`config.mk`:
```
export PLATFORM = ihp-sg13g2
export DESIGN_NAME = mux_alt
export DESIGN_NICKNAME = d
export VERILOG_FILES = /design/src/rtl/mux_alt_pkg.sv /design/src/rtl/mux_alt_fifo_mux.sv /design/src/rtl/mux_alt.sv
export SDC_FILE = /design/constraint.sdc
export NUM_CORES = 1
export LEC_CHECK = 0
export CORE_MARGIN = 25
export CORE_UTILIZATION = 55
export CTS_BUF_LIST = sg13g2_buf_4
export DETAILED_ROUTE_END_ITERATION = 10
export DONT_BUFFER_PORTS = 1
export PLACE_DENSITY = 0.85
export SLEW_MARGIN = 0
export SYNTH_ARGS = -nofsm -noshare
export SYNTH_HDL_FRONTEND = slang
export SYNTH_HIERARCHICAL = 1
export SYNTH_SLANG_ARGS = --single-unit
```
`constraint.sdc`:
```
create_clock -name clk2f -period 5.1 [get_ports clk2f]
set_clock_uncertainty 0.15 [all_clocks]
set_input_delay 0.51 -clock clk2f [delete_from_list [all_inputs] [get_ports clk2f]]
set_output_delay 0.51 -clock clk2f [all_outputs]
set_load 0.05 [all_outputs]
```
`src/rtl/mux_alt_pkg.sv`:
```
// mux_alt_pkg: shared widths, FIFO depth and one-hot FSM encoding for mux_alt.
// Contents: DATA_W, WORD_W ({sof, data}), FIFO_DEPTH, state_e, mk_word().
package mux_alt_pkg;

    localparam int DATA_W     = 8;
    localparam int WORD_W     = DATA_W + 1;
    localparam int FIFO_DEPTH = 4;

    typedef enum logic [5:0] {
        RESET       = 6'b000001,
        INICIAL     = 6'b000010,
        TRANS_0     = 6'b000100,
        TRANS_1     = 6'b001000,
        W_LST_DATA0 = 6'b010000,
        W_LST_DATA1 = 6'b100000
    } state_e;

    // FIFO word layout: start-of-burst flag in the MSB, data below it.
    function automatic logic [WORD_W-1:0] mk_word(input logic sof, input logic [DATA_W-1:0] data);
        return {sof, data};
    endfunction

endpackage

```
`src/rtl/mux_alt_fifo_mux.sv`:
```
// fifo_mux: 4-entry synchronous FIFO of {sof, data} words for one mux_alt lane.
// Ports: clk_i, rst_i (sync, active-high), push_i/din_i (write), pop_i (read),
//        head_o (current oldest word), empty_o, full_o, drop_o (write lost to a full FIFO).
module fifo_mux
    import mux_alt_pkg::*;
(
    input  logic              clk_i,
    input  logic              rst_i,
    input  logic              push_i,
    input  logic [WORD_W-1:0] din_i,
    input  logic              pop_i,
    output logic [WORD_W-1:0] head_o,
    output logic              empty_o,
    output logic              full_o,
    output logic              drop_o
);

    logic [WORD_W-1:0] mem_q [FIFO_DEPTH];
    logic [1:0]        wr_ptr_q, rd_ptr_q;
    logic [2:0]        cnt_q, cnt_d;
    logic              do_push, do_pop;

    assign empty_o = (cnt_q == 3'd0);
    assign full_o  = (cnt_q == 3'(FIFO_DEPTH));
    assign head_o  = mem_q[rd_ptr_q];
    assign do_pop  = pop_i && !empty_o;
    // A pop on the same edge frees the slot, so a full FIFO still accepts the write.
    assign do_push = push_i && (!full_o || do_pop);
    assign drop_o  = push_i && full_o && !do_pop;
    assign cnt_d   = cnt_q + {2'b00, do_push} - {2'b00, do_pop};

    always_ff @(posedge clk_i) begin
        if (rst_i) begin
            wr_ptr_q <= 2'd0;
            rd_ptr_q <= 2'd0;
            cnt_q    <= 3'd0;
        end else begin
            if (do_push) begin
                mem_q[wr_ptr_q] <= din_i;
                wr_ptr_q        <= wr_ptr_q + 2'd1;
            end
            if (do_pop)
                rd_ptr_q <= rd_ptr_q + 2'd1;
            cnt_q <= cnt_d;
        end
    end

endmodule

```
`src/rtl/mux_alt.sv`:
```
// mux_alt: merges two 8-bit lane streams into one, alternating whole bursts (lane 0 first).
// Ports: clk2f, reset (sync, active-high), data_in_x_c/valid_in_x_c (lane inputs),
//        data_out_c/valid_out_c (registered merged stream), ovf_0/ovf_1 (sticky drop flags).
// Build option: define MUX_ALT_OVF_EN to enable the overflow flags; otherwise they are tied 0.
module mux_alt
    import mux_alt_pkg::*;
(
    input  logic              clk2f,
    input  logic              reset,
    input  logic [DATA_W-1:0] data_in_0_c,
    input  logic              valid_in_0_c,
    input  logic [DATA_W-1:0] data_in_1_c,
    input  logic              valid_in_1_c,
    output logic [DATA_W-1:0] data_out_c,
    output logic              valid_out_c,
    output logic              ovf_0,
    output logic              ovf_1
);

    state_e            state_q, state_d;
    logic              prev_v0_q, prev_v1_q;
    logic [WORD_W-1:0] head0, head1;
    logic              empty0, empty1, full0, full1, drop0, drop1;
    logic              pop0, pop1;
    logic              start0, start1, more0, more1;

    fifo_mux u_fifo0 (
        .clk_i   (clk2f),
        .rst_i   (reset),
        .push_i  (valid_in_0_c),
        .din_i   (mk_word(!prev_v0_q, data_in_0_c)),
        .pop_i   (pop0),
        .head_o  (head0),
        .empty_o (empty0),
        .full_o  (full0),
        .drop_o  (drop0)
    );

    fifo_mux u_fifo1 (
        .clk_i   (clk2f),
        .rst_i   (reset),
        .push_i  (valid_in_1_c),
        .din_i   (mk_word(!prev_v1_q, data_in_1_c)),
        .pop_i   (pop1),
        .head_o  (head1),
        .empty_o (empty1),
        .full_o  (full1),
        .drop_o  (drop1)
    );

    // start: a new burst is waiting at the head; more: the current burst continues.
    assign start0 = !empty0 &&  head0[WORD_W-1];
    assign more0  = !empty0 && !head0[WORD_W-1];
    assign start1 = !empty1 &&  head1[WORD_W-1];
    assign more1  = !empty1 && !head1[WORD_W-1];

    always_comb begin
        state_d = state_q;
        pop0    = 1'b0;
        pop1    = 1'b0;
        case (state_q)
            RESET:       state_d = INICIAL;
            INICIAL:     if (start0) begin pop0 = 1'b1; state_d = TRANS_0; end
            TRANS_0:     if (more0) pop0 = 1'b1; else state_d = W_LST_DATA0;
            W_LST_DATA0: if (start1) begin pop1 = 1'b1; state_d = TRANS_1; end
            TRANS_1:     if (more1) pop1 = 1'b1; else state_d = W_LST_DATA1;
            W_LST_DATA1: if (start0) begin pop0 = 1'b1; state_d = TRANS_0; end
            default:     state_d = RESET;
        endcase
    end

    always_ff @(posedge clk2f) begin
        if (reset) begin
            state_q     <= RESET;
            prev_v0_q   <= 1'b0;
            prev_v1_q   <= 1'b0;
            data_out_c  <= '0;
            valid_out_c <= 1'b0;
        end else begin
            state_q     <= state_d;
            prev_v0_q   <= valid_in_0_c;
            prev_v1_q   <= valid_in_1_c;
            valid_out_c <= pop0 || pop1;
            data_out_c  <= pop0 ? head0[DATA_W-1:0] : pop1 ? head1[DATA_W-1:0] : '0;
        end
    end

`ifdef MUX_ALT_OVF_EN
    logic ovf_0_q, ovf_1_q;

    always_ff @(posedge clk2f) begin
        if (reset) begin
            ovf_0_q <= 1'b0;
            ovf_1_q <= 1'b0;
        end else begin
            ovf_0_q <= ovf_0_q || drop0;
            ovf_1_q <= ovf_1_q || drop1;
        end
    end

    assign ovf_0 = ovf_0_q;
    assign ovf_1 = ovf_1_q;
`else
    logic unused_drop;

    assign unused_drop = &{1'b0, drop0, drop1};
    assign ovf_0       = 1'b0;
    assign ovf_1       = 1'b0;
`endif

    logic unused_full;

    assign unused_full = &{1'b0, full0, full1};

endmodule

```
`ihp-sg13g2_excerpts/config.mk`:
```
# Excerpt of ihp-sg13g2/config.mk
# The design's config.mk overrides what is set with ?=.
export DONT_USE_CELLS += \
sg13g2_lgcp_1 \
sg13g2_sighold \
sg13g2_slgcp_1 \
sg13g2_dfrbp_2
export CORE_MARGIN ?= 17.5
export PLACE_DENSITY ?= 0.65
export MIN_ROUTING_LAYER    ?= Metal2
export MAX_ROUTING_LAYER    ?= Metal5
```
`ihp-sg13g2_excerpts/tech.lef`:
```
# Excerpt of ihp-sg13g2/lef/sg13g2_tech.lef
LAYER Metal1
  TYPE ROUTING ;
  DIRECTION HORIZONTAL ;
  PITCH 0.42 ;
  WIDTH 0.16 ;
END Metal1
LAYER Metal2
  TYPE ROUTING ;
  DIRECTION VERTICAL ;
  PITCH 0.48 ;
  WIDTH 0.20 ;
END Metal2
LAYER Metal3
  TYPE ROUTING ;
  DIRECTION HORIZONTAL ;
  PITCH 0.42 ;
  WIDTH 0.20 ;
END Metal3
LAYER Metal4
  TYPE ROUTING ;
  DIRECTION VERTICAL ;
  PITCH 0.48 ;
  WIDTH 0.20 ;
END Metal4
LAYER Metal5
  TYPE ROUTING ;
  DIRECTION HORIZONTAL ;
  PITCH 0.42 ;
  WIDTH 0.20 ;
END Metal5
# Excerpt of ihp-sg13g2/lef/sg13g2_stdcell.lef
SITE CoreSite
  CLASS CORE ;
  SIZE 0.48 BY 3.78 ;
END CoreSite
```
`ihp-sg13g2_excerpts/setRC.tcl`:
```
# Excerpt of ihp-sg13g2/setRC.tcl
# kohm/um and pF/um, for estimates until the routed wires are extracted.
set_layer_rc -layer Metal2 -resistance 2.53519E-03 -capacitance 1.69121E-04
set_layer_rc -layer Metal3 -resistance 1.54329E-03 -capacitance 1.82832E-04
set_layer_rc -layer Metal4 -resistance 6.31424E-04 -capacitance 1.66454E-04
set_layer_rc -layer Metal5 -resistance 6.84051E-04 -capacitance 8.57431E-05
set_wire_rc -signal -resistance 2.07259E-03 -capacitance 1.73072E-04
set_wire_rc -clock -resistance 2.48603E-03 -capacitance 1.44812E-04
```
`ihp-sg13g2_excerpts/cells.lib`:
```
/* Parts of the Liberty data used for synthesis and timing (excerpt, values as in the source). It
   holds, for a selection of cell families, the type with the most instances after synthesis of run
   1. Some cells of the worst setup path after synthesis of run 1 are included. Some of that path's
   arcs have their delay table, with only the index points near the path's slews and loads. Where
   several tables fit an arc's edges, the slowest sets its delay; tables that set no delay on this
   path are left out. Other cells, attributes and tables are omitted. */
/* ihp-sg13g2/lib/sg13g2_stdcell_typ_1p20V_25C.lib */
library (sg13g2_stdcell_typ_1p20V_25C) {
  delay_model : table_lookup;
  capacitive_load_unit (1,pf);
  leakage_power_unit : "1pW";
  time_unit : "1ns";
  voltage_unit : "1V";
  nom_temperature : 25;
  nom_voltage : 1.2;
  operating_conditions (sg13g2_stdcell_typ_1p20V_25C) {
    process : 1;
    temperature : 25;
    voltage : 1.2;
  }
  lu_table_template (TIMING_DELAY_7x7ds1) {
    variable_1 : input_net_transition;
    variable_2 : total_output_net_capacitance;
  }
  cell (sg13g2_a21oi_2) {
    area : 14.5152;
    pin (Y) {
      direction : "output";
      function : "!((A1*A2)+B1)";
      timing () {
        related_pin : "A2";
        timing_sense : negative_unate;
        timing_type : combinational;
        cell_rise (TIMING_DELAY_7x7ds1) {
          index_1 ("0.0186, 0.0966");
          index_2 ("0.001, 0.0468, 0.078");
          values ( \
            "0.0509954, 0.185723, 0.276053", \
            "0.0785486, 0.218856, 0.309313" \
          );
        }
      }
    }
    pin (A1) {
      direction : "input";
      capacitance : 0.00581304;
      rise_capacitance : 0.00575811;
      fall_capacitance : 0.00586796;
    }
    pin (A2) {
      direction : "input";
      capacitance : 0.00608028;
      rise_capacitance : 0.00617136;
      fall_capacitance : 0.0059892;
    }
    pin (B1) {
      direction : "input";
      capacitance : 0.00564011;
      rise_capacitance : 0.00578165;
      fall_capacitance : 0.00549856;
    }
  }
  cell (sg13g2_buf_4) {
    area : 14.5152;
    pin (X) {
      direction : "output";
      function : "A";
      timing () {
        related_pin : "A";
        timing_sense : positive_unate;
        timing_type : combinational;
        cell_fall (TIMING_DELAY_7x7ds1) {
          index_1 ("0.0186, 0.0966");
          index_2 ("0.001, 0.0936");
          values ( \
            "0.0624446, 0.126646", \
            "0.0998451, 0.165055" \
          );
        }
      }
    }
    pin (A) {
      direction : "input";
      capacitance : 0.00370215;
      rise_capacitance : 0.0038592;
      fall_capacitance : 0.00354511;
    }
  }
  cell (sg13g2_dfrbpq_1) {
    area : 48.9888;
    cell_leakage_power : 510.516;
    pin (Q) {
      direction : "output";
      function : "IQ";
      timing () {
        related_pin : "CLK";
        timing_sense : non_unate;
        timing_type : rising_edge;
        cell_rise (TIMING_DELAY_7x7ds1) {
          index_1 ("0.0186, 0.0966");
          index_2 ("0.001, 0.0234");
          values ( \
            "0.156312, 0.221556", \
            "0.193883, 0.259702" \
          );
        }
      }
    }
    pin (CLK) {
      direction : "input";
      capacitance : 0.00276968;
      rise_capacitance : 0.00296935;
      fall_capacitance : 0.00253673;
    }
    pin (D) {
      direction : "input";
      capacitance : 0.00141962;
      rise_capacitance : 0.00140953;
      fall_capacitance : 0.00142972;
    }
    pin (RESET_B) {
      direction : "input";
      capacitance : 0.00508666;
      rise_capacitance : 0.00509659;
      fall_capacitance : 0.00507838;
    }
    ff (IQ,IQN) {
      clear : "RESET_B'";
      clocked_on : "CLK";
      next_state : "D";
    }
  }
  cell (sg13g2_mux2_1) {
    area : 18.144;
    cell_leakage_power : 246.339;
    pin (X) {
      direction : "output";
      function : "(!S*A0)+(S*A1)";
      timing () {
        related_pin : "S";
        timing_sense : negative_unate;
        timing_type : combinational;
        when : "(A0 * !A1)";
        cell_rise (TIMING_DELAY_7x7ds1) {
          index_1 ("0.0186, 0.0966");
          index_2 ("0.001, 0.0234");
          values ( \
            "0.115562, 0.184804", \
            "0.148863, 0.218209" \
          );
        }
      }
    }
    pin (A0) {
      direction : "input";
      capacitance : 0.00278055;
      rise_capacitance : 0.00282301;
      fall_capacitance : 0.00273808;
    }
    pin (A1) {
      direction : "input";
      capacitance : 0.00288461;
      rise_capacitance : 0.0029269;
      fall_capacitance : 0.00284232;
    }
    pin (S) {
      direction : "input";
      capacitance : 0.00505031;
      rise_capacitance : 0.00509659;
      fall_capacitance : 0.00500403;
    }
  }
  cell (sg13g2_nand3b_1) {
    area : 12.7008;
    cell_leakage_power : 134.524;
    pin (Y) {
      direction : "output";
      function : "!(!A_N*B*C)";
      timing () {
        related_pin : "B";
        timing_sense : negative_unate;
        timing_type : combinational;
        cell_fall (TIMING_DELAY_7x7ds1) {
          index_1 ("0.0186, 0.0966");
          index_2 ("0.001, 0.0234, 0.039");
          values ( \
            "0.0562315, 0.19242, 0.285745", \
            "0.0810279, 0.225939, 0.319727" \
          );
        }
      }
    }
    pin (A_N) {
      direction : "input";
      capacitance : 0.00222256;
      rise_capacitance : 0.00225252;
      fall_capacitance : 0.00219259;
    }
    pin (B) {
      direction : "input";
      capacitance : 0.00297309;
      rise_capacitance : 0.00307879;
      fall_capacitance : 0.00286738;
    }
    pin (C) {
      direction : "input";
      capacitance : 0.00298984;
      rise_capacitance : 0.00311115;
      fall_capacitance : 0.00286853;
    }
  }
}
```
; Yosys cells after proc, flatten, opt, wreduce, memory -nomap -nowiden
; Memories as Yosys holds them, arrays and structs flattened. A register that Yosys moved wholly into a read port is not among the register bits.
; Cells that the tools add are included.
[word_totals]
reg_bits = 31
mem_bits_rw = 72
in_bits = 20
out_inout_bits = 11
wordCells = 79
mem_count = 2
[classes]
n_addsub = 8
n_eq_ne = 12
n_mux = 23
reduce_logical = 23
[mem_list]
columns = name, words, width, read_ports, rd_clocked_by_memory_dff, wr, line
row1 = u_fifo0.mem_q, 4, 9, 1, 1, 1, mux_alt_fifo_mux.sv:18  ; logic [WORD_W-1:0] mem_q [FIFO_DEPTH];
row2 = u_fifo1.mem_q, 4, 9, 1, 1, 1, mux_alt_fifo_mux.sv:18
[op_table]
columns = operator, n
row1 = 6-bit case mux with 5 select lines, 1
row2 = 6-bit two-way mux, 4
row3 = 8-bit two-way mux, 2
row4 = 1-bit two-way mux, 10
row5 = 2-bit by 1-bit adder with 2-bit output (second input constant), 4
row6 = 1-bit logical AND, 8
row7 = 1-bit logical NOT, 8
row8 = 2-bit two-way mux, 4
row9 = 3-bit by 1-bit adder with 3-bit output, 2
row10 = 3-bit == test (second input constant), 2
row11 = 6-bit by 1-bit == test with 1-bit output (second input constant), 1
row12 = 6-bit by 2-bit == test with 1-bit output (second input constant), 1
row13 = 6-bit by 3-bit == test with 1-bit output (second input constant), 1
row14 = 6-bit by 4-bit == test with 1-bit output (second input constant), 1
row15 = 6-bit by 5-bit == test with 1-bit output (second input constant), 1
row16 = 6-bit == test (second input constant), 1
row17 = 3-bit logical NOT, 2
row18 = 2-bit inequality test (second input constant), 3
row19 = 3-bit by 1-bit subtractor with 3-bit output, 2
row20 = 1-bit case mux with 2 select lines, 2
row21 = 4-bit AND reduction, 1
row22 = 1-bit logical OR, 3
row23 = 2-bit by 1-bit inequality test with 1-bit output (second input constant), 1
row24 = 2-bit OR reduction, 1

; Depth between registers and ports, before layout
; Gate-level depths: netlist of run 1.
[depth]
depth_word = 11
ltp_mapped = 11
mapped_depth_nobuf = 9

; By module
; Netlist of run 1, hierarchy kept.
[modules_own_cells]
columns = module, n_inst, cells_per_inst, area_each_um2, seq_area_each_um2
row1 = fifo_mux (u_fifo1), 1, 149, 3857.4, 2204.5
row2 = fifo_mux (u_fifo0), 1, 148, 3837.4, 2204.5
row3 = mux_alt, 1, 104, 1709.2, 832.8

; Worst setup path before layout of run 1
; No wires, ideal clock.
[synth_path]
path_type = register -> register
start = register with a tool-made name
end = memory u_fifo0/mem_q[0][0] in the netlist's numbering
setup_time_ns = 0.118
arrival_ns = 1.494
required_time_ns = 4.832
slack_ns = 3.339
path_stages_with_launch = 10
path_buffers = 2
synth_period_minus_slack_ns = 1.761
cell_sequence = dfrbpq_1 > buf_2 > mux4_1 > nand3b_1 > a21oi_2 > nor2_2 > a21oi_2 > nand3b_1 > buf_4 > mux2_1
[synth_rtl]
columns = item, line
row1 = to (decl), mux_alt_fifo_mux.sv:18

; Worst setup path after layout of run 1
[layout_path]
start = register state_q[4]
end = memory u_fifo0/mem_q[0][1] in the netlist's numbering
[layout_between]
elab_chain_len = 9
word_cells_on_any_way = 11
classes_between = 3 x eq/ne / 4 x mux / 4 x reduce/logical
[layout_lines]
columns = item, line
row1 = from (decl), mux_alt.sv:20  ; state_e state_q, state_d;
row2 = from (signal assigned), mux_alt.sv:80  ; state_q <= state_d;
row3 = 6-bit == test or 6-bit by 2-bit == test with 1-bit output (tied branches), mux_alt.sv:61  ; case (state_q)
row4 = 2-bit OR reduction (no source line), n/a
row5 = 1-bit case mux with 2 select lines (*), mux_alt.sv:61
row6 = named net pop0, mux_alt.sv:24  ; logic pop0, pop1;
row7 = 1-bit logical AND (*), mux_alt_fifo_mux.sv:26  ; assign do_pop = pop_i && !empty_o;
row8 = 1-bit logical OR (*), mux_alt_fifo_mux.sv:28  ; assign do_push = push_i && (!full_o || do_pop);
row9 = 1-bit logical AND (*), mux_alt_fifo_mux.sv:28
row10 = 1-bit two-way mux (*), mux_alt_fifo_mux.sv:38  ; if (do_push) begin
row11 = 1-bit two-way mux (*), mux_alt_fifo_mux.sv:33  ; if (rst_i) begin
row12 = 1-bit two-way mux (not written as such) (*), mux_alt_fifo_mux.sv:39  ; mem_q[wr_ptr_q] <= din_i;
; The timed path passes the listed nets; every way through them passes the cells marked *.

; Use of the excerpt's cells after synthesis of run 1
[synth_cells_by_type]
columns = cell_type, n, area_um2
row1 = dfrbpq_1, 107, 5241.8
row2 = mux2_1, 74, 1342.7
row3 = nand3b_1, 20, 254.0
row4 = buf_4, 11, 159.7
row5 = a21oi_2, 6, 87.1
row6 = other types (31), 183, 2318.8
row7 = total, 401, 9404.0

; Worst setup path after synthesis of run 1, arc by arc
; No wires, ideal clock.
[synth_launch]
path_type = register -> register
launch_clock_arrival_ns = 0.0000
[synth_path_arcs]
columns = cell_type, arc, edge_in_out, input_slew_ns, fanout, load_pF, arc_delay_ns, out_arrival_ns
row1 = dfrbpq_1, CLK->Q, rise->rise, 0.0000, 1, 0.0027, 0.1522, 0.1522
row2 = buf_2, A->X, rise->rise, 0.0235, 9, 0.0885, 0.1870, 0.3392
row3 = mux4_1, S0->X, rise->fall, 0.1883, 3, 0.0073, 0.2857, 0.6249
row4 = nand3b_1, A_N->Y, fall->fall, 0.0535, 1, 0.0060, 0.1210, 0.7459
row5 = a21oi_2, A2->Y, fall->rise, 0.0916, 16, 0.0506, 0.2276, 0.9735
row6 = nor2_2, B->Y, rise->fall, 0.2326, 2, 0.0115, 0.0876, 1.0611
row7 = a21oi_2, A2->Y, fall->rise, 0.0633, 3, 0.0113, 0.0977, 1.1588
row8 = nand3b_1, B->Y, rise->fall, 0.0753, 1, 0.0036, 0.0905, 1.2493
row9 = buf_4, A->X, fall->fall, 0.0624, 9, 0.0450, 0.1142, 1.3636
row10 = mux2_1, S->X, fall->rise, 0.0494, 1, 0.0014, 0.1300, 1.4935
[synth_path_end]
arrival_ns = 1.4935
required_time_ns = 4.8322
slack_ns = 3.3386

==> results of run 1 <==
## final cells by class
class | count | area share
flip-flops and latches | 107 | 0.516
multi-input cells | 242 | 0.356
tie cells | 109 | 0.0779
clock buffers | 17 | 0.0243
repair buffers | 17 | 0.0122
inverters | 19 | 0.0104
clock inverters | 5 | 0.00268
## through the flow
| stage | setup slack (ps) | total power [W] | util |
|---|---|---|---|
| after floorplan | 3340 | 0.00159 | - |
| after global placement | 3160 | 0.00161 | 0.591 |
| after detailed placement | 3100 | 0.00163 | 0.591 |
| after CTS | 3080 | 0.00192 | 0.607 |
| after global routing | 2950 | 0.00198 | 0.607 |
| final | 3090 | 0.00191 | 0.607 |
## layout by cell type (no fill, tap or decap)
cell type / n
nand3_1: 7
inv_1: 23
nor4_1: 5
mux4_1: 18
nor4_2: 2
o21ai_1: 20
or2_2: 2
buf_4: 17
tielo: 2
a21oi_2: 6
nor2_1: 14
nor2_2: 5
tiehi: 107
or3_1: 2
nor2b_2: 4
mux2_1: 74
xor2_1: 6
or2_1: 3
or4_2: 1
xnor2_1: 4
nand3b_1: 20
nand4_1: 5
a22oi_1: 1
a21oi_1: 11
dfrbpq_1: 107
inv_2: 1
nand2_2: 3
a21o_1: 2
nor2b_1: 9
nand2b_1: 7
nor3_1: 6
buf_1: 17
nand2_1: 5
## state kept, by name, indices dropped and copies added, names as in the netlist, 2 cells and up, named ones only
signal	cells
u_fifo0/mem_q	36
u_fifo1/mem_q	36
data_out_c	8
state_q	6
u_fifo0/cnt_q	3
u_fifo1/cnt_q	3
u_fifo0/rd_ptr_q	2
u_fifo0/wr_ptr_q	2
u_fifo1/rd_ptr_q	2
u_fifo1/wr_ptr_q	2
## routing by layer
metal / part of all wire / routed length, microns
Metal2: 0.54 / 7400
Metal3: 0.43 / 5850
Metal4: 0.028 / 383
Metal5: 0.0017 / 23
## where the power goes
part / internal [W] / switching [W]
clock network: 0.000125 / 0.000173
logic: 0.000125 / 0.0000689
registers: 0.00135 / 0.0000672
## final timing paths
| check | start | to | slack [ps] | cells past startpoint |
|---|---|---|---|---|
| max | state_q[4]$_SDFFE_PP0P_ | u_fifo0/mem_q[0][1]$_DFFE_PP_ | 3090 | 8 |
| min | reset | state_q[2]$_SDFFE_PP0P_ | 140 | 1 |
| max reg2reg | state_q[4]$_SDFFE_PP0P_ | u_fifo0/mem_q[0][1]$_DFFE_PP_ | 3090 | 8 |
| min reg2reg | u_fifo0/mem_q[3][6]$_DFFE_PP_ | u_fifo0/mem_q[3][6]$_DFFE_PP_ | 170 | 1 |
==> tab_implementation.tex, run 1 <==
\begin{tabular}{lr}
\hline
Metric & Value \\
\hline
\multicolumn{2}{l}{\textbf{Run status}} \\
\quad Outcome & finished with violations \\
\quad Violated checks & max-fanout violations \\
\multicolumn{2}{l}{\textbf{Clocking}} \\
\quad CTS H-Tree Depth & 4 \\
\quad Number of clock sinks & 107 \\
\quad Number of hold buffers added after CTS & 0 \\
\quad CTS buffer count & 17 \\
\quad Maximum buffer depth of the clock tree & 2 \\
\quad Post-CTS sizing & 0 \\
\quad Setup fix buffers added after clock tree synthesis & 0 \\
\quad Clock tree from TritonCTS & done \\
\quad Root Buffer & buf\_4 \\
\quad Clock slew at the register clock pins of the worst setup and hold paths & 50 ps \\
\quad Clock latency at the later pin of the worst-skew pair & 280 ps \\
\multicolumn{2}{l}{\textbf{Placement}} \\
\quad Placer Congestion & 0.492 \\
\quad Area after DPL & around 9900 sq um \\
\quad Estimated wirelength of the detail-placed design & approximately 10000 microns \\
\quad Dpl cells & 494 \\
\quad Buffers on Ports & 0 \\
\multicolumn{2}{l}{\textbf{STA}} \\
\quad Worst hold slack & 135 ps \\
\quad Final hold violations & 0 \\
\quad Setup total negative slack & 0 ps \\
\quad Max Transition Viols Final & 0 \\
\quad Slew Limit Headroom & 0.816 \\
\quad Transition time of the tightest slew-check pin & 460 ps \\
\quad Final worst path period need & 2010 ps \\
\quad Part of the cycle the worst path needs & 0.393 \\
\quad Pins over their fanout limit & 1 \\
\quad Top achievable clock speed & 0.498 GHz \\
\quad Setup-failing EPs final & 0 \\
\quad Setup repair after global routing missed its margin & false \\
\multicolumn{2}{l}{\textbf{Cells and area}} \\
\quad Layout overhead on the synthesized area & 8.31\% \\
\quad Finished Cell Area & approximately 10000 sq um \\
\quad Fraction of final layout cells with drive strength greater than 1 & 0.0795 \\
\quad Diodes inserted & 0 \\
\quad Area taken by multi-input logic gates & 3610 sq um \\
\quad Non-filler cells, final & 516 \\
\quad Filler cell count in the final layout & 825 \\
\quad Total area of sequential cells & between 5000 and 6000 sq um \\
\quad Total number of nets in the final design & 533 \\
\multicolumn{2}{l}{\textbf{Setup path}} \\
\quad Sort of element at the start of the critical path & register \\
\quad Delay of the slowest cell on the worst path & between 300 and 400 ps \\
\quad Cell with the largest stage delay on the worst path & nand3b\_1 \\
\quad Arrival time at the worst endpoint & 2020 ps \\
\quad Crit path cell chain & nor4\_1 -> nand3b\_1 -> a21oi\_2 -> nor2\_2 -> a21oi\_2 -> nand3b\_1 -> buf\_1 -> mux2\_1 \\
\quad Critical Path RT & 5110 ps \\
\quad Category of the worst setup path capture point & register \\
\quad Number of buffer and inverter instances along the worst setup path & 1 \\
\quad Type of the worst setup path & reg -> reg \\
\quad Peak fanout along the critical path & 8 \\
\quad Cell family with most CP delay & simple AND/OR/NAND/NOR gates \\
\multicolumn{2}{l}{\textbf{Global route}} \\
\quad Global routing Metal2 resource utilization & 0.149 \\
\quad Metal4 usage & 0.000946 \\
\quad Number of global-route vias before repair & 3293 \\
\quad Total congestion overflow & 0 \\
\quad Antenna violations before repair & 0 \\
\quad First-pass GRT wire length & $\sim$22000 microns \\
\quad Routing usage on Metal3 & 0.0872 \\
\quad GRT Resource Usage Total & 0.0576 \\
\quad GRT Max-Usage Layer & Metal2 \\
\quad Pin count of the biggest net entering global routing & 36 \\
\multicolumn{2}{l}{\textbf{Pwr}} \\
\quad VDD IR-drop max & approximately 1900 uV \\
\quad Total power per unit cell area & 188 nW/um\^{}2 \\
\quad Pleak & around 460 nW \\
\multicolumn{2}{l}{\textbf{Synth}} \\
\quad Post-Synthesis Cells & 397 \\
\quad Netlist area before placement & 9370 sq um \\
\quad Number of warnings issued by yosys & 5 \\
\quad Avg Cell Area, Syn & 23.6 sq um \\
\multicolumn{2}{l}{\textbf{Floorplanning}} \\
\quad Chip Height & 181 microns \\
\quad Rows & 34 \\
\quad Overall die area & 32600 sq um \\
\quad Core area & 16700 sq um \\
\quad Total number of tap cells & 0 \\
\quad Horiz. Die Dim & 181 microns \\
\quad Top-Level Pins & 31 \\
\quad Initial Utilization & 0.561 \\
\multicolumn{2}{l}{\textbf{Drt}} \\
\quad Total wire length after detailed routing & 13700 microns \\
\quad Number of design-rule violations left by the first detailed-router iteration & 187 \\
\quad Drt drc & 0 \\
\quad Count of vias placed by the detailed router & 3116 \\
\quad Antenna-violating nets left & 0 \\
\quad Final routed wire length divided by cell count & 26.5 microns \\
\quad Per-cell via count in the routed design & $\sim$6 \\
\quad Drt pass-1 iters & 4 \\
\multicolumn{2}{l}{\textbf{Worst hold path}} \\
\quad Kind of path behind the tightest hold check & in -> reg \\
\multicolumn{2}{l}{\textbf{Job}} \\
\quad Max-capacitance violation count & 0 \\
\hline
\end{tabular}
(Power assumes the default switching activity.)
==> inputs of run 2 (changes only) <==
--- a/config.mk
+++ b/config.mk
@@ -10,7 +10,7 @@
 export CTS_BUF_LIST = sg13g2_buf_4
 export DETAILED_ROUTE_END_ITERATION = 10
 export DONT_BUFFER_PORTS = 1
-export PLACE_DENSITY = 0.85
+export PLACE_DENSITY = 0.88
 export SLEW_MARGIN = 0
 export SYNTH_ARGS = -nofsm -noshare
 export SYNTH_HDL_FRONTEND = slang
==> constraint.sdc (replaced) <==
create_clock -name clk2f -period 1.7 [get_ports clk2f]
set_clock_uncertainty 0.15 [all_clocks]
set_input_delay 0.17 -clock clk2f [delete_from_list [all_inputs] [get_ports clk2f]]
set_output_delay 0.17 -clock clk2f [all_outputs]
set_load 0.05 [all_outputs]
==> run 2 against run 1 <==
  * The flow still finishes with violations (max-fanout violations)
  * Design area grew 7.1%
  * Critical path type unchanged
  * Flip-flop and latch count unchanged
  * Hold slack got worse by 110 ps
  * Combinational power rose to 3.6 times the previous value
  * Critical path depth decreased by 2
  * Core utilization is 4.3 points higher
  * First-iteration DRC count shrank 4.3%
  * Global-route usage is 0.51 points higher
  * Via count rose by 6.9%
==> tab_implementation.tex, run 2 (synthesized netlist as in run 1, its figures left out) <==
\begin{tabular}{lr}
\hline
Metric & Value \\
\hline
\multicolumn{2}{l}{\textbf{Pwr}} \\
\quad Pleak & 438 nW (-5.0\%) \\
\quad Fraction of power spent switching nets & 0.167 (+0.00529) \\
\quad Total power per unit cell area & 538 nW/um\^{}2 (+190\%) \\
\quad Cell-internal power & 0.00487 W (+200\%) \\
\quad Sw power & 0.000975 W (+220\%) \\
\quad Part of the power in the clock network & 0.154 (-0.002) \\
\quad Portion of total power attributed to sequential cells & 0.728 (-0.014) \\
\quad VDD IR-drop max & 3820 uV (+100\%) \\
\quad Combinational fraction of design power & 0.118 (+0.016) \\
\multicolumn{2}{l}{\textbf{Global route}} \\
\quad Number of global-route vias before repair & 3494 (+6.1\%) \\
\quad Antenna violations before repair & 0 (unchanged) \\
\quad First-pass GRT wire length & 23800 microns (+9.9\%) \\
\quad Pin count of the biggest net entering global routing & 36 (unchanged) \\
\quad GRT Resource Usage Total & 0.0628 (+0.00512) \\
\quad Total congestion overflow & 0 (unchanged) \\
\multicolumn{2}{l}{\textbf{Cells and area}} \\
\quad Diodes inserted & 0 (unchanged) \\
\quad Registers with the most flip-flops & u\_fifo0/mem\_q (36), u\_fifo1/mem\_q (36), data\_out\_c (8) \\
\quad Layout overhead on the synthesized area & 16.0\% \\
\quad Leading cell type in the layout, fill and taps excluded & tiehi \\
\quad Finished Cell Area & 10900 sq um (+7.1\%) \\
\quad Commonest non-fill, non-tap cells in the layout & 107 x tiehi, 100 x dfrbpq\_1, 74 x mux2\_1 \\
\quad Final core occ & 0.650 (+0.0432) \\
\quad Fraction of final layout cells with drive strength greater than 1 & 0.112 (+0.0324) \\
\quad Total number of nets in the final design & 580 (+8.8\%) \\
\multicolumn{2}{l}{\textbf{Floorplanning}} \\
\quad Overall die area & 32600 sq um (unchanged) \\
\quad Initial Utilization & 0.561 (unchanged) \\
\quad Core area & 16700 sq um (unchanged) \\
\quad Total number of tap cells & 0 (unchanged) \\
\quad Top-Level Pins & 31 (unchanged) \\
\quad Horiz. Die Dim & 181 microns (unchanged) \\
\quad Rows & 34 (unchanged) \\
\quad Chip Height & 181 microns (unchanged) \\
\multicolumn{2}{l}{\textbf{Clocking}} \\
\quad Clock tree from TritonCTS & done \\
\quad Number of clock sinks & 107 (unchanged) \\
\quad Root Buffer & buf\_4 \\
\quad CTS H-Tree Depth & 4 (unchanged) \\
\quad Clock latency at the later pin of the worst-skew pair & 290 ps (about the same) \\
\quad Maximum buffer depth of the clock tree & 2 (unchanged) \\
\quad Clock slew at the register clock pins of the worst setup and hold paths & 50 ps (about the same) \\
\quad CTS buffer count & 17 (unchanged) \\
\multicolumn{2}{l}{\textbf{Setup path}} \\
\quad Peak fanout along the critical path & 7 (-1) \\
\quad Depth of the worst register-to-register path & 6 (-2) \\
\quad Type of the worst setup path & reg -> reg \\
\quad Endpoint of the most critical setup path & state\_q[4]\$\_SDFFE\_PP0P\_ \\
\quad Critical Path RT & 1720 ps (-3390 ps) \\
\quad Category of the worst setup path capture point & register \\
\quad Origin of the worst setup path & state\_q[5]\$\_SDFFE\_PP0P\_ \\
\quad Sort of element at the start of the critical path & register \\
\quad R2R Path Start & state\_q[5]\$\_SDFFE\_PP0P\_ \\
\quad Endpoint of the worst-slack reg-to-reg timing path & state\_q[4]\$\_SDFFE\_PP0P\_ \\
\quad Setup slack of the worst register-to-register path & 30 ps (-3060 ps) \\
\quad Arrival time at the worst endpoint & 1690 ps (-330 ps) \\
\multicolumn{2}{l}{\textbf{STA}} \\
\quad Crit path setup slack, layout & 30.0 ps (-3060 ps) \\
\quad Top achievable clock speed & 0.599 GHz (+20\%) \\
\quad Setup-failing EPs final & 0 (unchanged) \\
\quad Max Transition Viols Final & 0 (unchanged) \\
\quad Final worst path period need & 1670 ps (-337 ps) \\
\quad Final hold violations & 0 (unchanged) \\
\quad Slew Limit Headroom & 0.793 (-0.0235) \\
\quad Pins over their fanout limit & 2 (+1) \\
\quad Transition time of the tightest slew-check pin & 519 ps (+59.0 ps) \\
\quad Part of the cycle the worst path needs & 0.982 (+0.589) \\
\multicolumn{2}{l}{\textbf{Placement}} \\
\quad Worst slack after detailed placement & 28.3 ps (-3070 ps) \\
\quad Buffers on Ports & 0 (unchanged) \\
\quad Estimated wirelength of the detail-placed design & 10900 microns (+5.5\%) \\
\quad Area after DPL & 9980 sq um (+1.1\%) \\
\quad Placer Congestion & 0.457 (-7.2\%) \\
\multicolumn{2}{l}{\textbf{Drt}} \\
\quad Drt pass-1 iters & 4 (unchanged) \\
\quad Total wire length after detailed routing & 15200 microns (+11\%) \\
\quad Number of design-rule violations left by the first detailed-router iteration & 179 (-4.3\%) \\
\quad Metal2 wire length & 8540 microns (+15\%) \\
\quad Drt drc & 0 (unchanged) \\
\quad Per-cell via count in the routed design & 5.92 (-2.0\%) \\
\quad Count of vias placed by the detailed router & 3331 (+6.9\%) \\
\quad Antenna-violating nets left & 0 (unchanged) \\
\quad Metal4 Wirelength & 631 microns (+65\%) \\
\quad WL Metal3 & 6040 microns (+3.4\%) \\
\quad Final routed wire length divided by cell count & 27.0 microns (+2.1\%) \\
\multicolumn{2}{l}{\textbf{Worst hold path}} \\
\quad Kind of path behind the tightest hold check & in -> reg \\
\multicolumn{2}{l}{\textbf{Run status}} \\
\quad Outcome & finished with violations \\
\quad Violated checks & max-fanout violations \\
\multicolumn{2}{l}{\textbf{Job}} \\
\quad Max-capacitance violation count & 0 (unchanged) \\
\hline
\end{tabular}
## run 2: changes by cell type in the layout (fill, tap and decap cells not counted), sizes merged
cell,previous run,this run
dlygate4sd3,0,30
buf,34,51
## run 2: worst max-delay path: stages, from the launching register on
cell and delay, ps:
dfrbpq_2 230, or4_2 290, buf_1 120, nor4_2 210
a21oi_1 80, nor3_1 90, dlygate4sd3_1 390
## run 2: power groups by stage
stage / clock [W] / sequential [W] / combinational [W]
2_1_floorplan: 0 / 0.00421 / 0.000547
3_3_place_gp: 0 / 0.00427 / 0.000569
3_5_place_dp: 0 / 0.00430 / 0.000592
4_1_cts: 0.000914 / 0.00425 / 0.000659
5_1_grt: 0.00101 / 0.00429 / 0.000753
6_report: 0.000899 / 0.00425 / 0.000691
## run 2: worst min path at each step
| stage | from | to | cells past startpoint |
|---|---|---|---|
| 2_1_floorplan | valid_in_0_c | prev_v0_q$_SDFF_PP0_ | 1 |
| 3_3_place_gp | reset | u_fifo1/cnt_q[1]$_SDFF_PP0_ | 1 |
| 3_5_place_dp | reset | u_fifo1/cnt_q[1]$_SDFF_PP0_ | 1 |
| 4_1_cts | reset | u_fifo1/cnt_q[1]$_SDFF_PP0_ | 1 |
| 5_1_grt | valid_in_0_c | u_fifo0/mem_q[2][6]$_DFFE_PP_ | 4 |
| 6_report | valid_in_0_c | u_fifo0/mem_q[2][6]$_DFFE_PP_ | 4 |
## run 2: metrics by stage
| stage | std cells | hold WS (ps) | power (W) | TNS, ps |
|---|---|---|---|---|
| floorplan | 502 | 110 | 0.00476 | 0 |
| global placement | 507 | 95.8 | 0.00484 | 0 |
| detailed placement | 507 | 99.8 | 0.00489 | 0 |
| CTS | 558 | -211 | 0.00582 | 0 |
| global route | 563 | 8.86 | 0.00605 | -158 |
| finish | 563 | 28.1 | 0.00584 | 0 |
## run 2: timing repair
item                                   4_1_cts  5_1_grt
hold buffers                                29        1
gates resized for setup                      0       23
endpoints found under the hold margin       99       27
setup buffers                                0        4
setup endpoints to repair                    0       84
## run 2: layout make-up
type	count	area, sq um
Fill cell	738	5850
Sequential cell	107	5250
Multi-Input combinational cell	242	3650
Timing Repair Buffer	64	795
Tie cell	109	791
Clock buffer	17	247
Inverter	19	105
Clock inverter	5	27.2
## run 2: metal layers
| metal | GRT usage | vias to the layer above | share of wire |
|---|---|---|---|
| Metal1 | - | 1726 | - |
| Metal4 | 0 | 0 | 0.041 |
| Metal3 | 0.0885 | 83 | 0.40 |
| Metal5 | 0 | - | 0 |
| Metal2 | 0.172 | 1522 | 0.56 |
==> inputs of run 3 (changes only) <==
--- a/config.mk
+++ b/config.mk
@@ -10,6 +10,7 @@
 export CTS_BUF_LIST = sg13g2_buf_4
 export DETAILED_ROUTE_END_ITERATION = 10
 export DONT_BUFFER_PORTS = 1
+export GPL_TIMING_DRIVEN = 0
 export PLACE_DENSITY = 0.88
 export SLEW_MARGIN = 0
 export SYNTH_ARGS = -nofsm -noshare
==> run 3 against run 2 <==
  * The flow finishes with violations (max-fanout violations, negative setup slack)
  * Global-route usage grew 1.5 points
  * Core utilization grew 4.9 points
  * Clock-buffer cell count is the same
  * Via count grew 19%
  * Combinational power grew 17%
  * Flip-flop and latch count is the same
  * Maximum frequency shrank 8.5%
  * Critical endpoint is now u_fifo1/mem_q[0][4]$_DFFE_PP_
  * Critical path depth grew 5
  * First-iteration DRC count grew to 2.5 times the previous value
==> tab_implementation.tex, run 3 (synthesized netlist as in run 1, its figures left out) <==
\begin{tabular}{lr}
\hline
Metric & Value \\
\hline
\multicolumn{2}{l}{\textbf{Run status}} \\
\quad Outcome & finished with violations \\
\quad Violated checks & max-fanout violations, negative setup slack \\
\multicolumn{2}{l}{\textbf{Clocking}} \\
\quad Number of clock sinks & 107 (unchanged) \\
\quad CTS H-Tree Depth & 4 (unchanged) \\
\quad Clock slew at the register clock pins of the worst setup and hold paths & 60 ps (about the same) \\
\quad Root Buffer & buf\_4 \\
\quad Clock latency at the later pin of the worst-skew pair & 310 ps (+20 ps) \\
\quad CTS buffer count & 17 (unchanged) \\
\quad Clock tree from TritonCTS & done \\
\quad Maximum buffer depth of the clock tree & 2 (unchanged) \\
\multicolumn{2}{l}{\textbf{Setup path}} \\
\quad Critical Path RT & 1730 ps (about the same) \\
\quad Peak fanout along the critical path & 8 (+1) \\
\quad Cell with the largest stage delay on the worst path & mux4\_1 \\
\quad Crit path cell chain & mux4\_1 -> nand3b\_1 -> o21ai\_1 -> nand2\_2 -> inv\_4 -> nor2b\_2 -> a21oi\_2 -> nand3b\_1 -> buf\_4 -> buf\_16 -> mux2\_1 \\
\quad Most prevalent standard cell on the critical path & nand3b\_1 \\
\quad Category of the worst setup path capture point & register \\
\quad Cell family with most CP delay & simple AND/OR/NAND/NOR gates \\
\quad Sort of element at the start of the critical path & register \\
\quad Type of the worst setup path & reg -> reg \\
\quad Number of buffer and inverter instances along the worst setup path & 3 (+1) \\
\quad Arrival time at the worst endpoint & 1850 ps (+160 ps) \\
\quad Delay of the slowest cell on the worst path & 260 ps (-130 ps) \\
\multicolumn{2}{l}{\textbf{STA}} \\
\quad Setup-failing EPs final & 44 (+44) \\
\quad Final worst path period need & 1820 ps (+154 ps) \\
\quad Crit path setup slack, layout & -124 ps (-154 ps) \\
\quad Pins over their fanout limit & 1 (-1) \\
\quad Top achievable clock speed & 0.548 GHz (-8.5\%) \\
\quad Part of the cycle the worst path needs & 1.07 (+0.0908) \\
\quad Max Transition Viols Final & 0 (unchanged) \\
\quad Setup total negative slack & -3360 ps (-3360 ps) \\
\quad Final hold violations & 0 (unchanged) \\
\quad Setup repair after global routing missed its margin & true \\
\quad Slew Limit Headroom & 0.835 (+0.0424) \\
\quad Transition time of the tightest slew-check pin & 413 ps (-106 ps) \\
\multicolumn{2}{l}{\textbf{Cells and area}} \\
\quad Finished Cell Area & 11700 sq um (+7.6\%) \\
\quad Layout overhead on the synthesized area & 24.8\% \\
\quad Commonest non-fill, non-tap cells in the layout & 107 x tiehi, 99 x dfrbpq\_1, 74 x mux2\_1 \\
\quad Fraction of final layout cells with drive strength greater than 1 & 0.163 (+0.0509) \\
\quad Filler cell count in the final layout & 641 (-13\%) \\
\quad Leading cell type in the layout, fill and taps excluded & tiehi \\
\quad Total number of nets in the final design & 619 (+6.7\%) \\
\quad Final core occ & 0.699 (+0.0492) \\
\quad Diodes inserted & 0 (unchanged) \\
\quad Registers with the most flip-flops & u\_fifo0/mem\_q (36), u\_fifo1/mem\_q (36), data\_out\_c (8) \\
\multicolumn{2}{l}{\textbf{Global route}} \\
\quad First-pass GRT wire length & 28700 microns (+20\%) \\
\quad Global routing Metal2 resource utilization & 0.222 (+0.0496) \\
\quad GRT Resource Usage Total & 0.0778 (+0.0151) \\
\quad GRT Max-Usage Layer & Metal2 \\
\quad Total congestion overflow & 0 (unchanged) \\
\quad Routing usage on Metal3 & 0.102 (+0.0132) \\
\quad Number of global-route vias before repair & 3870 (+11\%) \\
\quad Antenna violations before repair & 0 (unchanged) \\
\quad Pin count of the biggest net entering global routing & 17 (-53\%) \\
\quad Metal4 usage & 0.00216 (+0.00216) \\
\multicolumn{2}{l}{\textbf{Pwr}} \\
\quad Combinational fraction of design power & 0.134 (+0.016) \\
\quad Sw power & 0.00112 W (+15\%) \\
\quad Fraction of power spent switching nets & 0.186 (+0.0188) \\
\quad Total power per unit cell area & 516 nW/um\^{}2 (-4.0\%) \\
\quad VDD IR-drop max & 4540 uV (+19\%) \\
\quad Part of the power in the clock network & 0.157 (+0.003) \\
\quad Cell-internal power & 0.00491 W (+0.92\%) \\
\quad Pleak & 414 nW (-5.5\%) \\
\quad Portion of total power attributed to sequential cells & 0.709 (-0.019) \\
\multicolumn{2}{l}{\textbf{Placement}} \\
\quad Estimated wirelength of the detail-placed design & 11400 microns (+4.4\%) \\
\quad Placer Congestion & 0.462 (+1.2\%) \\
\quad Area after DPL & 10300 sq um (+3.2\%) \\
\quad Buffers on Ports & 0 (unchanged) \\
\quad Worst slack after detailed placement & -748 ps (-777 ps) \\
\multicolumn{2}{l}{\textbf{Drt}} \\
\quad Antenna-violating nets left & 0 (unchanged) \\
\quad Drt pass-1 iters & 5 (+1) \\
\quad Drt drc & 0 (unchanged) \\
\quad Total wire length after detailed routing & 20200 microns (+33\%) \\
\quad Final routed wire length divided by cell count & 33.5 microns (+24\%) \\
\quad Per-cell via count in the routed design & 6.56 (+11\%) \\
\quad Count of vias placed by the detailed router & 3948 (+19\%) \\
\quad Number of design-rule violations left by the first detailed-router iteration & 450 (+150\%) \\
\multicolumn{2}{l}{\textbf{Floorplanning}} \\
\quad Horiz. Die Dim & 181 microns (unchanged) \\
\quad Rows & 34 (unchanged) \\
\quad Total number of tap cells & 0 (unchanged) \\
\quad Core area & 16700 sq um (unchanged) \\
\quad Overall die area & 32600 sq um (unchanged) \\
\quad Initial Utilization & 0.561 (unchanged) \\
\quad Top-Level Pins & 31 (unchanged) \\
\quad Chip Height & 181 microns (unchanged) \\
\multicolumn{2}{l}{\textbf{Worst hold path}} \\
\quad Kind of path behind the tightest hold check & in -> reg \\
\multicolumn{2}{l}{\textbf{Job}} \\
\quad Max-capacitance violation count & 0 (unchanged) \\
\hline
\end{tabular}
-- run 3: final cells by class --
type | instances | area (sq um) | share of cell area
sequential | 107 | 5260 | 0.449
multi-input combinational | 242 | 3670 | 0.314
timing repair buffer | 82 | 1240 | 0.106
tie | 109 | 791 | 0.0676
buffer | 21 | 348 | 0.0298
clock buffer | 17 | 247 | 0.0211
inverter | 19 | 111 | 0.00946
clock inverter | 5 | 27.2 | 0.00233
-- run 3: metrics by stage --
| step | cells | hold WS, ps | power, W |
|---|---|---|---|
| CTS | 588 | 27.5 | 0.00589 |
| detailed placement | 524 | 114 | 0.00493 |
| global route | 602 | 25.5 | 0.00621 |
| global placement | 502 | 115 | 0.00486 |
| finish | 602 | 38.7 | 0.00603 |
| floorplan | 502 | 110 | 0.00476 |
-- run 3: tightest hold or removal path, cell delays in order --
cell	delay (ps)
buf_8	50
nor2b_2	40
a22oi_1	70
or2_1	80
a21oi_1	50
-- run 3: power by group through the flow --
stage | Combinational [W] | Sequential (W) | Clock, W
2_1_floorplan | 0.000547 | 0.00421 | 0
3_3_place_gp | 0.000603 | 0.00426 | 0
3_5_place_dp | 0.000639 | 0.00429 | 0
4_1_cts | 0.000733 | 0.00424 | 0.000914
5_1_grt | 0.000867 | 0.00430 | 0.00104
6_report | 0.000811 | 0.00428 | 0.000945
-- run 3: worst paths after layout --
path                                                     from                            end  slack (ps)  depth (start not counted)
worst min register to register  u_fifo1/mem_q[1][3]$_DFFE_PP_  u_fifo1/mem_q[1][3]$_DFFE_PP_         180                          1
worst min-delay path                             valid_in_0_c    u_fifo0/cnt_q[1]$_SDFF_PP0_          40                          5
worst max register to register                       register  u_fifo1/mem_q[0][4]$_DFFE_PP_        -120                         11
worst max-delay path                                 register  u_fifo1/mem_q[0][4]$_DFFE_PP_        -120                         11
-- run 3: timing repair --
action | in CTS | in global routing
hold buffers | 19 | 0
pin swaps | 12 | 7
hold endpoints to repair | 78 | 0
setup endpoints to repair | 103 | 93
resized for setup | 64 | 20
setup buffers | 24 | 19
-- run 3: routing by layer --
layer | routed length, microns | up-vias
Metal5 | 54 | -
Metal4 | 1480 | 12
Metal3 | 7290 | 211
Metal2 | 11400 | 1914
Metal1 | - | 1811
